## src/rtl/pipe_stage_elastic.sv

```systemverilog
// Elastic pipeline register: valid/ready handshake with a 2-entry skid buffer,
// flush squash and saturating stall/bubble counters.
module pipe_stage_elastic #(
  parameter int CTRL_W              = 8,
  parameter int DATA_W              = 256,
  parameter bit CLEAR_DATA_ON_FLUSH = 1'b0,
  parameter int CNT_W               = 16
) (
  input  logic              clk,
  input  logic              reset,
  input  logic              flush,
  input  logic              in_valid,
  output logic              in_ready,
  input  logic [CTRL_W-1:0] in_ctrl,
  input  logic [DATA_W-1:0] in_data,
  output logic              out_valid,
  input  logic              out_ready,
  output logic [CTRL_W-1:0] out_ctrl,
  output logic [DATA_W-1:0] out_data,
  output logic [1:0]        occupancy,
  output logic [CNT_W-1:0]  stall_count,
  output logic [CNT_W-1:0]  bubble_count
);

  typedef enum logic [1:0] {
    EMPTY = 2'd0,
    ONE   = 2'd1,
    FULL  = 2'd2
  } state_e;

  state_e            state_q, state_d;
  logic [CTRL_W-1:0] main_ctrl_q, main_ctrl_d;
  logic [DATA_W-1:0] main_data_q, main_data_d;
  logic [CTRL_W-1:0] skid_ctrl_q, skid_ctrl_d;
  logic [DATA_W-1:0] skid_data_q, skid_data_d;
  logic [CNT_W-1:0]  stall_count_q, stall_count_d;
  logic [CNT_W-1:0]  bubble_count_q, bubble_count_d;

  logic accept;
  logic out_fire;

  // Ready comes only from the state register, never from out_ready.
  assign in_ready     = (state_q != FULL);
  assign out_valid    = (state_q != EMPTY);
  assign out_ctrl     = out_valid ? main_ctrl_q : '0;
  assign out_data     = main_data_q;
  assign occupancy    = state_q;
  assign stall_count  = stall_count_q;
  assign bubble_count = bubble_count_q;

  assign accept   = in_valid & in_ready & ~flush;
  assign out_fire = out_valid & out_ready;

  always_comb begin
    state_d     = state_q;
    main_ctrl_d = main_ctrl_q;
    main_data_d = main_data_q;
    skid_ctrl_d = skid_ctrl_q;
    skid_data_d = skid_data_q;
    if (flush) begin
      state_d     = EMPTY;
      main_ctrl_d = '0;
      skid_ctrl_d = '0;
      if (CLEAR_DATA_ON_FLUSH) begin
        main_data_d = '0;
        skid_data_d = '0;
      end
    end else begin
      unique case (state_q)
        EMPTY: begin
          if (accept) begin
            state_d     = ONE;
            main_ctrl_d = in_ctrl;
            main_data_d = in_data;
          end
        end
        ONE: begin
          if (accept && out_fire) begin
            main_ctrl_d = in_ctrl;
            main_data_d = in_data;
          end else if (accept) begin
            state_d     = FULL;
            skid_ctrl_d = in_ctrl;
            skid_data_d = in_data;
          end else if (out_fire) begin
            state_d = EMPTY;
          end
        end
        FULL: begin
          if (out_fire) begin
            state_d     = ONE;
            main_ctrl_d = skid_ctrl_q;
            main_data_d = skid_data_q;
          end
        end
        default: state_d = EMPTY;
      endcase
    end
  end

  always_comb begin
    stall_count_d  = stall_count_q;
    bubble_count_d = bubble_count_q;
    if (out_valid && !out_ready && stall_count_q != '1)
      stall_count_d = stall_count_q + CNT_W'(1);
    if (!out_valid && out_ready && bubble_count_q != '1)
      bubble_count_d = bubble_count_q + CNT_W'(1);
  end

  always_ff @(posedge clk or posedge reset) begin
    if (reset) begin
      state_q        <= EMPTY;
      main_ctrl_q    <= '0;
      main_data_q    <= '0;
      skid_ctrl_q    <= '0;
      skid_data_q    <= '0;
      stall_count_q  <= '0;
      bubble_count_q <= '0;
    end else begin
      state_q        <= state_d;
      main_ctrl_q    <= main_ctrl_d;
      main_data_q    <= main_data_d;
      skid_ctrl_q    <= skid_ctrl_d;
      skid_data_q    <= skid_data_d;
      stall_count_q  <= stall_count_d;
      bubble_count_q <= bubble_count_d;
    end
  end

endmodule

```

## config.mk

```make
export PLATFORM = ihp-sg13g2
export DESIGN_NAME = pipe_stage_elastic
export DESIGN_NICKNAME = d
export VERILOG_FILES = /design/src/rtl/pipe_stage_elastic.sv
export SDC_FILE = /design/constraint.sdc
export NUM_CORES = 1
export LEC_CHECK = 0
export ABC_CLOCK_PERIOD_IN_PS = 11400
export BUFFER_PORTS_ARGS = -buffer_cell sg13g2_buf_2
export CAP_MARGIN = 20
export CORE_MARGIN = 35
export CORE_UTILIZATION = 50
export DETAILED_ROUTE_END_ITERATION = 12
export PLACE_DENSITY = 0.82
export SLEW_MARGIN = 10
export SYNTH_ARGS = -nofsm -noshare
export SYNTH_HDL_FRONTEND = slang
export SYNTH_SLANG_ARGS = --single-unit
export TNS_END_PERCENT = 20
```

## constraint.sdc

```tcl
create_clock -name clk -period 11.4 [get_ports clk]
set_clock_uncertainty 0.15 [all_clocks]
set_input_delay 2.28 -clock clk [delete_from_list [all_inputs] [get_ports clk]]
set_output_delay 2.28 -clock clk [all_outputs]
set_load 0.01 [all_outputs]
```

Word-level counts from Yosys, hierarchy flattened
Index checks and enable logic that the tools add are counted.

storage, ports and cells
  register bits after elaboration = 562
  input port bits = 269
  output and inout bits = 300
  logic and storage cells = 66

operators by class
  add/subtract/negate cells = 2
  equal/unequal tests = 14
  muxes and demuxes = 20
  bitwise gates (word level) = 5
  reduce and logical (&&, ||, !) cells = 18

operators by type and width
  operator                                              count
  2-to-1 mux 256 bit                                    3
  one-hot mux 256 bit (3 select lines)                  1
  2-to-1 mux 8 bit                                      8
  adder 16 x 1 -> 16 bit (second input constant)        2
  inequality test 16 bit (second input constant)        2
  one-hot mux 8 bit (3 select lines)                    1
  2-to-1 mux 2 bit                                      6
  inequality test 3 bit (second input constant)         4
  AND reduction 4 bit                                   3
  inequality test 2 bit (second input constant)         5
  one-hot mux 2 bit (3 select lines)                    1
  nonzero test 2 bit                                    3
  logical AND 1 bit                                     5
  AND reduction 5 bit                                   1
  inequality test 4 bit (second input constant)         1
  nonzero test 4 bit                                    1
  bitwise AND 1 bit                                     3
  AND reduction 3 bit                                   1
  nonzero test 3 bit                                    1
  equality test 2 x 1 -> 1 bit (second input constant)  1
  equality test 2 bit (second input constant)           1
  zero test 1 bit                                       2
  zero test 2 bit                                       1
  NOT 1 bit                                             2

Depth between registers and ports, before layout
Gate-level depths: netlist of run 1.

  word-level depth = 7
  gate-level depth with buffers = 9

Worst setup path before layout of run 1
No wires, ideal clock.

  kind = input port to flip-flop
  from = input out_ready
  to = register main_data_q[100] (netlist: out_data[100])
  arrival = 3.070 ns
  data required time = 11.128 ns
  slack = 8.058 ns
  stages = 8
  cells stage by stage = buf_4 > mux2_2 > a22oi_1 > nor2_2 > buf_8 > buf_16 > buf_16 > mux2_1

on the way
  longest elaborated chain between the ends = 4
  elaborated cells between the ends (all ways) = 5
  classes of those cells = eq/ne: 2; bitwise: 1; reduce/logical: 2

RTL lines
  item                               line  text
  start: declaration                 17    input logic out_ready,
  bitwise AND 1 bit (*)              52    assign out_fire = out_valid & out_ready;
  logical AND 1 bit                  78    if (accept && out_fire) begin
  inequality test 2 bit (no line)    -
  AND reduction 5 bit (no line) (*)  -
  end signal: assignment             122   main_data_q <= main_data_d;
  end: declaration                   33    logic [DATA_W-1:0] main_data_q, main_data_d;

Mark *: on every way between the ends. The rest lies on a longest branch, timed or not.
A chain may end at the register's enable or synchronous reset.

Worst setup path in the final report of run 1
  from = input in_valid
  to = register skid_data_q[24]

on the way
  longest elaborated chain between the ends = 5

RTL lines
  item                                line  text
  start: declaration                  12    input logic in_valid,
  bitwise AND 1 bit (*) (2 in a row)  51    assign accept = in_valid & in_ready & ~flush;
  logical AND 1 bit                   78
  NOT 1 bit (no line)                 -
  AND reduction 4 bit (no line) (*)   -
  end signal: assignment              124   skid_data_q <= skid_data_d;
  end: declaration                    35    logic [DATA_W-1:0] skid_data_q, skid_data_d;

Marked as above.

==> results.yml, run 1 <==
outcome:
  status: "finished, violations left"
  violations: "max-fanout violations"
grt:
  grt.total_usage_pct: 9.31
  grt_max_degree: 17
  grt_pass1_wl_um: 145000
  grt_pass1_vias: 17316
  overflow: 0
  antenna_found_initial: 0
synth:
  synthMuxAreaShare_pct: 30.8
  syn_area_per_cell_um2: 27.9
  synth_comb_area_leader: "multiplexers"
  synth_compound_area_share_pct: 0.970
  synth_simple_gate_area_share_pct: 2.36
  synth_area_um2: 46000
  yosysWarnings: 1
  ys_types: 34
  yosys.area_share.xor_xnor_pct: 0.442
  syn_inst: 1646
  synth_fp_nets: 1915
  synth_seq_cells: 562
  ys_seq_area_share_pct: 59.9
pwr:
  pwr-share-comb_pct: 11.6
  p_leak_nw: 2730
  seqPwrFrac_pct: 57.6
  p_switching_w: 0.00107
  clkPwrFrac_pct: 30.8
  internal_power_w: 0.00489
  sw_frac_of_total_pct: 17.9
  irDropWorstVdd_mv: 2.09
  power.density_nw_per_um2: 109
die:
  core_area_um2: 90400
  pin_count: 569
  fp.dieW_um: 373
  dieArea_um2: 139000
  tap_cells: 0
  initial_core_util_pct: 50.8
  die_h_um: 373
  rows: 79
timing:
  fin_crit_sh_pct: 40.8
  fanout_violations: 1
  relSlewSlack_pct: 78.7
  tns_ps: 0
  hold_ws_ps: 148
  hold_viol: 0
  min_period_ps: 4650
  rsz0062_at_grt: "false"
  worst_slack_ps: 6750
  setup_violations: 0
  max_freq_mhz: 215
  finalMaxSlewViolations: 0
  tightest_slew_ps: 533
worst_hold_path:
  hold_path_class: "flip-flop to flip-flop"
placed_design:
  place_ws_ps: 6370
  io_buffers: 568
  finalWeightedCongestion: 0.631
  dp_hpwl_um: 84200
cells_and_area:
  num_antenna_cells: 0
  fin_nets: 2678
  layout_commonest_cell: "mux2_1"
  final_cell_mix: "mux2_1, buf_2, dfrbpq_1, buf_1, buf_16"
  seqCellArea_um2: 27500
  drive_above_1_share_pct: 28.0
  fill_cells: 4066
  multiInputGateArea_um2: 15900
  area_growth_pct: 19.0
  finish.utilization_pct: 60.5
setup_path:
  cp_cell_sequence: "buf_2, nor2b_2, nand2_1, nor2_1, buf_1, buf_1, buf_1, buf_1, buf_1, buf_1, buf_1, mux2_1"
  endpoint_kind: "flip-flop"
  arrival_ps: 4710
  slowest_stage: "buf_1"
  worstSetupStartpointType: "input pin"
  cp.required_ps: 11460
  crit_type: "input pin to flip-flop"
  cp_max_fo: 8
  cp_slowest_stage_delay_ps: 290
  worst_path_most_repeated_cell: "buf_1"
clocking:
  ctsHoldBuffers: 0
  cts_htree_levels: 4
  cts_resized: 0
  clockBufferDepth: 3
  root_buffer: "buf_16"
  cts_tree: "done"
  cts_buffers: 88
  cts_setup_buffers: 0
  clkTransAtPathRegs_ps: 20
  clock_sinks: 562
  clock_latency_ps: 370
routing:
  drt_iter0_markers: 777
  totalWireLength_um: 103000
  viasPerCell: 6.45
  wl_metal2_um: 52100
  wl_metal3_um: 48400
  num_vias: 15600
  wl_per_cell_um: 42.5
  drtPass1Iterations: 5
  drc: 0
  ant_nets: 0
  dr_wl_metal4_um: 2350
flow_run:
  drv_cap: 0
flip-flops by register name, indices dropped and copies added (netlist names):
register / count
out_data: 256
main_ctrl_q: 8
skid_data_q: 256
stall_count: 16
occupancy: 2
skid_ctrl_q: 8
bubble_count: 16
power groups by stage:
stage | logic (W) | clock network (W) | registers [W]
global placement | 0.000676 | 0 | 0.00343
CTS | 0.000700 | 0.00185 | 0.00343
detailed placement | 0.000697 | 0 | 0.00344
global route | 0.000746 | 0.00192 | 0.00347
floorplan | 0.000386 | 0 | 0.00347
finish | 0.000692 | 0.00184 | 0.00343
synthesized netlist by cell type (all sizes together):
library cell,instances,share of area [%]
mux2,780,31
and4,1,0.032
nand2b,3,0.059
a21oi,16,0.32
a221oi,1,0.032
a22oi,3,0.071
xor2,5,0.16
inv,14,0.17
nor3,9,0.21
nand3b,1,0.028
dfrbpq,562,60
nor2,10,0.17
nand3,7,0.14
and3,4,0.11
nand4,10,0.24
o21ai,14,0.28
and2,30,0.59
xnor2,9,0.28
nand2,24,0.38
a21o,10,0.28
buf,119,5.4
nor4,7,0.24
or2,2,0.039
nor2b,4,0.095
or3,1,0.028
logic make-up after synthesis:
logic type | Yosys count
buffers and inverters | 133
DFF | 562
xor gates and xnor gates | 14
and+or+nand+nor | 113
muxes | 780
AOI/OAI and AO/OA | 44
per-stage QoR:
step                      cells  cell area [um^2]  total power [W]
after detailed placement   2319             50300          0.00414
after global placement     2319             50300          0.00411
final                      2417             54700          0.00596
after CTS                  2417             54700          0.00598
after global routing       2417             54700          0.00614
after floorplan            1646             46000          0.00385
critical path, delay by kind of cell:
kind / cells / cell delay [ps]
buf+inv: 8 / 1720
simple gates: 3 / 500
mux: 1 / 210
layer usage:
layer / vias up / share of wire (%) / global-route usage, %
Metal1: 7877 / - / -
Metal2: 7453 / 51 / 21.6
Metal3: 268 / 47 / 15.9
Metal4: 2 / 2.3 / 0.307
Metal5: - / 0.012 / 0
area by class of cell:
type	instances	share of cell area, %
Clock buffer	98	8.12
Inverter	14	0.143
Multi-Input combinational cell	951	29.0
Sequential cell	562	50.3
Timing Repair Buffer	792	12.4
final timing paths:
kind | startpoint | end | slack [ps] | cells after the start
min in group asynchronous | reset | out_data[177] | 2070 | 2
min reg2reg | bubble_count[8] | bubble_count[8] | 150 | 1
min | bubble_count[8] | bubble_count[8] | 150 | 1
max in group asynchronous | reset | skid_data_q[41] | 7110 | 10
max | in_valid | skid_data_q[24] | 6750 | 12
max reg2reg | occupancy[1] | out_data[126] | 8050 | 12
No activity file was read; power rests on OpenSTA's default activity.
==> run 2, diff against run 1 <==
--- a/config.mk
+++ b/config.mk
@@ -5,7 +5,7 @@
 export SDC_FILE = /design/constraint.sdc
 export NUM_CORES = 1
 export LEC_CHECK = 0
-export ABC_CLOCK_PERIOD_IN_PS = 11400
+export ABC_CLOCK_PERIOD_IN_PS = 4200
 export BUFFER_PORTS_ARGS = -buffer_cell sg13g2_buf_2
 export CAP_MARGIN = 20
 export CORE_MARGIN = 35
==> constraint.sdc (replaced) <==
create_clock -name clk -period 4.2 [get_ports clk]
set_clock_uncertainty 0.15 [all_clocks]
set_input_delay 0.84 -clock clk [delete_from_list [all_inputs] [get_ports clk]]
set_output_delay 0.84 -clock clk [all_outputs]
set_load 0.01 [all_outputs]
==> run 2 against run 1 <==
Net effect: the flow still finishes with violations (max-fanout violations); non-clock buffer count grew 4; via count up 2.5%; register-to-register slack worse by 6300 ps; design area is 0.19% higher; first-iteration DRC count grew 11%; largest power group unchanged; combinational power increased to 2.7 times the previous value; flip-flop and latch count is the same; hold slack got worse by 9.5 ps; sequential share of layout area fell by 0.093 points; wire length increased by 2.6%; critical endpoint is now out_data[179].
==> results.yml, run 2 (synthesis results as in run 1) <==
outcome:
  status: "finished, violations left"
  violations: "max-fanout violations"
timing:
  hold_viol: 0
  tns_ps: 0
  max_freq_mhz: 403
  finalMaxSlewViolations: 0
  tightest_slew_ps: 537
  relSlewSlack_pct: 78.6
  rsz0062_at_grt: "false"
  min_period_ps: 2480
  fanout_violations: 1
  setup_violations: 0
  fin_crit_sh_pct: 59.1
cells_and_area:
  area_growth_pct: 19.2
  fin_nets: 2682
  layout_commonest_cell: "mux2_1"
  drive_above_1_share_pct: 28.5
  fill_cells: 4054
  final_cell_mix: "mux2_1, buf_2, dfrbpq_1, buf_1, buf_16"
  num_antenna_cells: 0
  seqCellArea_um2: 27500
  multiInputGateArea_um2: 15900
setup_path:
  cp_cell_sequence: "nor2b_1, buf_2, buf_1, buf_2, buf_1, mux2_1, mux2_1"
  slowest_stage: "nor2b_1"
  crit_type: "flip-flop to flip-flop"
  cp_slowest_stage_delay_ps: 480
  arrival_ps: 2520
  cp.required_ps: 4240
  cp_max_fo: 8
  worstSetupStartpointType: "flip-flop"
  endpoint_kind: "flip-flop"
pwr:
  internal_power_w: 0.0133
  p_leak_nw: 2730
  p_switching_w: 0.00292
  irDropWorstVdd_mv: 3.14
  sw_frac_of_total_pct: 18.0
  pwr-share-comb_pct: 11.7
  power_w: 0.0162
  power.density_nw_per_um2: 296
  seqPwrFrac_pct: 57.4
  clkPwrFrac_pct: 30.9
grt:
  grt.total_usage_pct: 9.51
  grt_max_degree: 17
  overflow: 0
  grt_pass1_vias: 17414
  grt_pass1_wl_um: 148000
  antenna_found_initial: 0
placed_design:
  dp_hpwl_um: 84600
  finalWeightedCongestion: 0.632
  io_buffers: 568
routing:
  ant_nets: 0
  totalWireLength_um: 105000
  drc: 0
  num_vias: 15984
  drtPass1Iterations: 4
  drt_iter0_markers: 866
  viasPerCell: 6.60
  wl_per_cell_um: 43.6
clocking:
  clock_sinks: 562
  ctsHoldBuffers: 0
  cts_resized: 0
  cts_buffers: 88
  cts_tree: "done"
  clockBufferDepth: 3
  cts_setup_buffers: 0
  clkTransAtPathRegs_ps: 30
  root_buffer: "buf_16"
  cts_htree_levels: 4
  clock_latency_ps: 370
die:
  pin_count: 569
  core_area_um2: 90400
  die_h_um: 373
  dieArea_um2: 139000
  tap_cells: 0
  rows: 79
  initial_core_util_pct: 50.8
  fp.dieW_um: 373
flow_run:
  drv_cap: 0
worst_hold_path:
  hold_path_class: "flip-flop to flip-flop"
## run 2: cell count changes in the layout (fill, tap and decap cells not counted)
cell,previous run,this run
buf_2,568,576
buf_8,0,2
buf_4,0,3
buf_1,224,215
inv_2,1,0
inv_4,0,1
## run 2: worst max-delay path: cells and delay by family (launching register included)
kind,cells,cell delay [ps]
muxes,2,340
DFF,1,260
and+or+nand+nor,1,480
buffers and inverters,4,1060
## run 2: layer usage
metal   part of all wire, %  routed length [um]  GRT usage (%)
Metal5                0.045                  47              0
Metal4                  2.1                2210          0.151
Metal3                   46               48900           16.0
Metal2                   51               54300           22.5
## run 2: path summary, 6_finish.rpt
kind                                      start               to  slack [ps]  cells after the start
worst max-delay path               occupancy[1]    out_data[179]        1720                      7
worst min-delay path            bubble_count[8]  bubble_count[8]         140                      1
worst max register to register     occupancy[1]    out_data[179]        1720                      7
worst min register to register  bubble_count[8]  bubble_count[8]         140                      1
max in group asynchronous                 reset    out_data[122]        2160                      7
min in group asynchronous                 reset    out_data[183]         760                      3
## run 2: cell type report
type	instances	share of cell area [%]
flip-flops and latches	562	50.2
clock buffers	98	8.11
multi-input cells	951	29.0
inverters	14	0.149
repair buffers	796	12.5
## run 2: power groups by stage
stage | logic, W | clock network [W] | registers, W
final | 0.00190 | 0.00501 | 0.00931
after global routing | 0.00205 | 0.00523 | 0.00940
after CTS | 0.00192 | 0.00504 | 0.00931
after detailed placement | 0.00191 | 0 | 0.00933
after global placement | 0.00185 | 0 | 0.00930
after floorplan | 0.00105 | 0 | 0.00934
## run 2: metrics by stage
step	util, %	setup slack, ps	instances	hold WS (ps)	area [um^2]
3_3_place_gp	55.7	1440	2323	123	50400
6_report	60.6	1720	2421	138	54800
5_1_grt	60.6	1260	2421	35.1	54800
2_1_floorplan	-	597	1646	112	46000
4_1_cts	60.6	1600	2421	140	54800
3_5_place_dp	55.7	1390	2323	132	50400
==> run 3, diff against run 2 <==
--- a/config.mk
+++ b/config.mk
@@ -5,7 +5,7 @@
 export SDC_FILE = /design/constraint.sdc
 export NUM_CORES = 1
 export LEC_CHECK = 0
-export ABC_CLOCK_PERIOD_IN_PS = 4200
+export ABC_CLOCK_PERIOD_IN_PS = 2200
 export BUFFER_PORTS_ARGS = -buffer_cell sg13g2_buf_2
 export CAP_MARGIN = 20
 export CORE_MARGIN = 35
==> constraint.sdc (replaced) <==
create_clock -name clk -period 2.2 [get_ports clk]
set_clock_uncertainty 0.15 [all_clocks]
set_input_delay 0.44 -clock clk [delete_from_list [all_inputs] [get_ports clk]]
set_output_delay 0.44 -clock clk [all_outputs]
set_load 0.01 [all_outputs]
==> run 3 against run 2 <==
Net effect: the flow still finishes with violations (max-fanout violations); clock-buffer cell count did not move; critical endpoint is now out_data[9]; largest cell class unchanged; wire length is 2.2% higher; critical path depth increased by 2.
==> results.yml, run 3 (synthesis results as in run 1) <==
outcome:
  status: "finished, violations left"
  violations: "max-fanout violations"
worst_hold_path:
  hold_path.startpoint: "main_ctrl_q[0]"
  min_to: "main_ctrl_q[0]"
  min_path_cells: 2
  hold_path_class: "flip-flop to flip-flop"
setup_path:
  timing.critical_path.from: "out_ready"
  worst_path_most_repeated_cell: "buf_2"
  r2r-end: "out_data[9]"
  rrSetupSlack_ps: 500
  r2r-start: "occupancy[1]"
  endpoint_kind: "flip-flop"
  arrival_ps: 2060
  slowest_stage: "dlygate4sd3_1"
  cp_max_fo: 8
  cp_slowest_stage_delay_ps: 380
  worstSetupStartpointType: "input pin"
  crit_type: "input pin to flip-flop"
  cp_cell_sequence: "dlygate4sd3_1, buf_2, mux2_2, a22oi_1, nor2_2, buf_8, buf_2, buf_1, mux2_1"
  rr_worst_depth: 7
  cp.required_ps: 2260
clocking:
  cts_htree_levels: 4
  root_buffer: "buf_16"
  clockBufferDepth: 3
  cts_tree: "done"
  cts_buffers: 88
  clkTransAtPathRegs_ps: 20
  clock_sinks: 562
  clock_latency_ps: 350
die:
  dieArea_um2: 139000
  pin_count: 569
  die_h_um: 373
  initial_core_util_pct: 50.8
  fp.dieW_um: 373
  core_area_um2: 90400
  tap_cells: 0
  rows: 79
routing:
  viasPerCell: 6.47
  drtPass1Iterations: 4
  ant_nets: 0
  wl_per_cell_um: 42.7
  drc: 0
  totalWireLength_um: 108000
  drt_iter0_markers: 802
  num_vias: 16340
grt:
  antenna_found_initial: 0
  grt_pass1_vias: 17476
  grt_max_degree: 17
  grt_pass1_wl_um: 147000
  overflow: 0
  grt.total_usage_pct: 9.42
timing:
  hold_viol: 0
  setup_violations: 0
  max_freq_mhz: 500
  finalMaxSlewViolations: 0
  fin_crit_sh_pct: 90.9
  hold_ws_ps: 140
  tns_ps: 0
  fanout_violations: 1
  min_period_ps: 2000
  tightest_slew_ps: 515
  relSlewSlack_pct: 79.5
  rsz0062_at_grt: "false"
placed_design:
  dp_hpwl_um: 84600
  dp.cells: 2364
  io_buffers: 568
  finalWeightedCongestion: 0.629
  dpl-instance-area_um2: 50900
flow_run:
  drv_cap: 0
pwr:
  p_leak_nw: 2660
  power_w: 0.0311
  irDropWorstVdd_mv: 16.7
  power.density_nw_per_um2: 551
cells_and_area:
  final_cell_mix: "mux2_1, buf_2, dfrbpq_1, buf_1, buf_16"
  layout.cells.non_filler: 2527
  fill_cells: 3942
  drive_above_1_share_pct: 29.1
  fin_nets: 2788
  layout_commonest_cell: "mux2_1"
  fin_area_um2: 56400
  area_growth_pct: 22.6
  num_antenna_cells: 0
run 3: cell types whose count changed in the layout (fill, tap and decap cells not counted), sizes merged:
| cell | delta |
|---|---|
| buf | +41 |
| dlygate4sd3 | +65 |
run 3: metal layers:
layer   track usage [%]  routed length [um]
Metal3             15.9               48800
Metal4                0                2000
Metal5                0                  15
Metal2             22.4               57100
run 3: cell type report:
cell class / instances / area (um^2) / share of cell area (%)
flip-flops and latches: 562 / 27500 / 48.8
repair buffers: 902 / 8450 / 15.0
inverters: 14 / 88.9 / 0.158
multi-input cells: 951 / 15900 / 28.2
clock buffers: 98 / 4450 / 7.88
run 3: how the worst max path moves through the flow:
stage | endpoint | cells after the start
2_1_floorplan | bubble_count[0] | 1
3_5_place_dp | out_data[213] | 8
4_1_cts | in_ready | 5
3_3_place_gp | out_data[209] | 8
6_report | out_data[9] | 9
5_1_grt | in_ready | 5
run 3: metrics by stage:
stage	setup slack, ps	utilization (%)
finish	200	62.4
global route	38.2	62.4
CTS	163	61.2
detailed placement	264	56.3
global placement	303	56.3
floorplan	172	-
run 3: report_power, final:
part           switching, W  total (W)  internal [W]
Clock               0.00306    0.00952       0.00646
Sequential         0.000933     0.0178        0.0168
Combinational       0.00163    0.00378       0.00215
run 3: repair_timing:
item                                    in CTS  in global routing
hold buffers                                 0                 65
endpoints found under the setup margin       0                  1
endpoints found under the hold margin        0                 65
resized for setup                            0                  1
setup buffers                                0                  0
run 3: critical path: cells and delay by family:
kind                   cells  cell delay [ps]
muxes                      2              360
buffers and inverters      5             1040
and+or+nand+nor            1              120
AOI/OAI and AO/OA          1               90
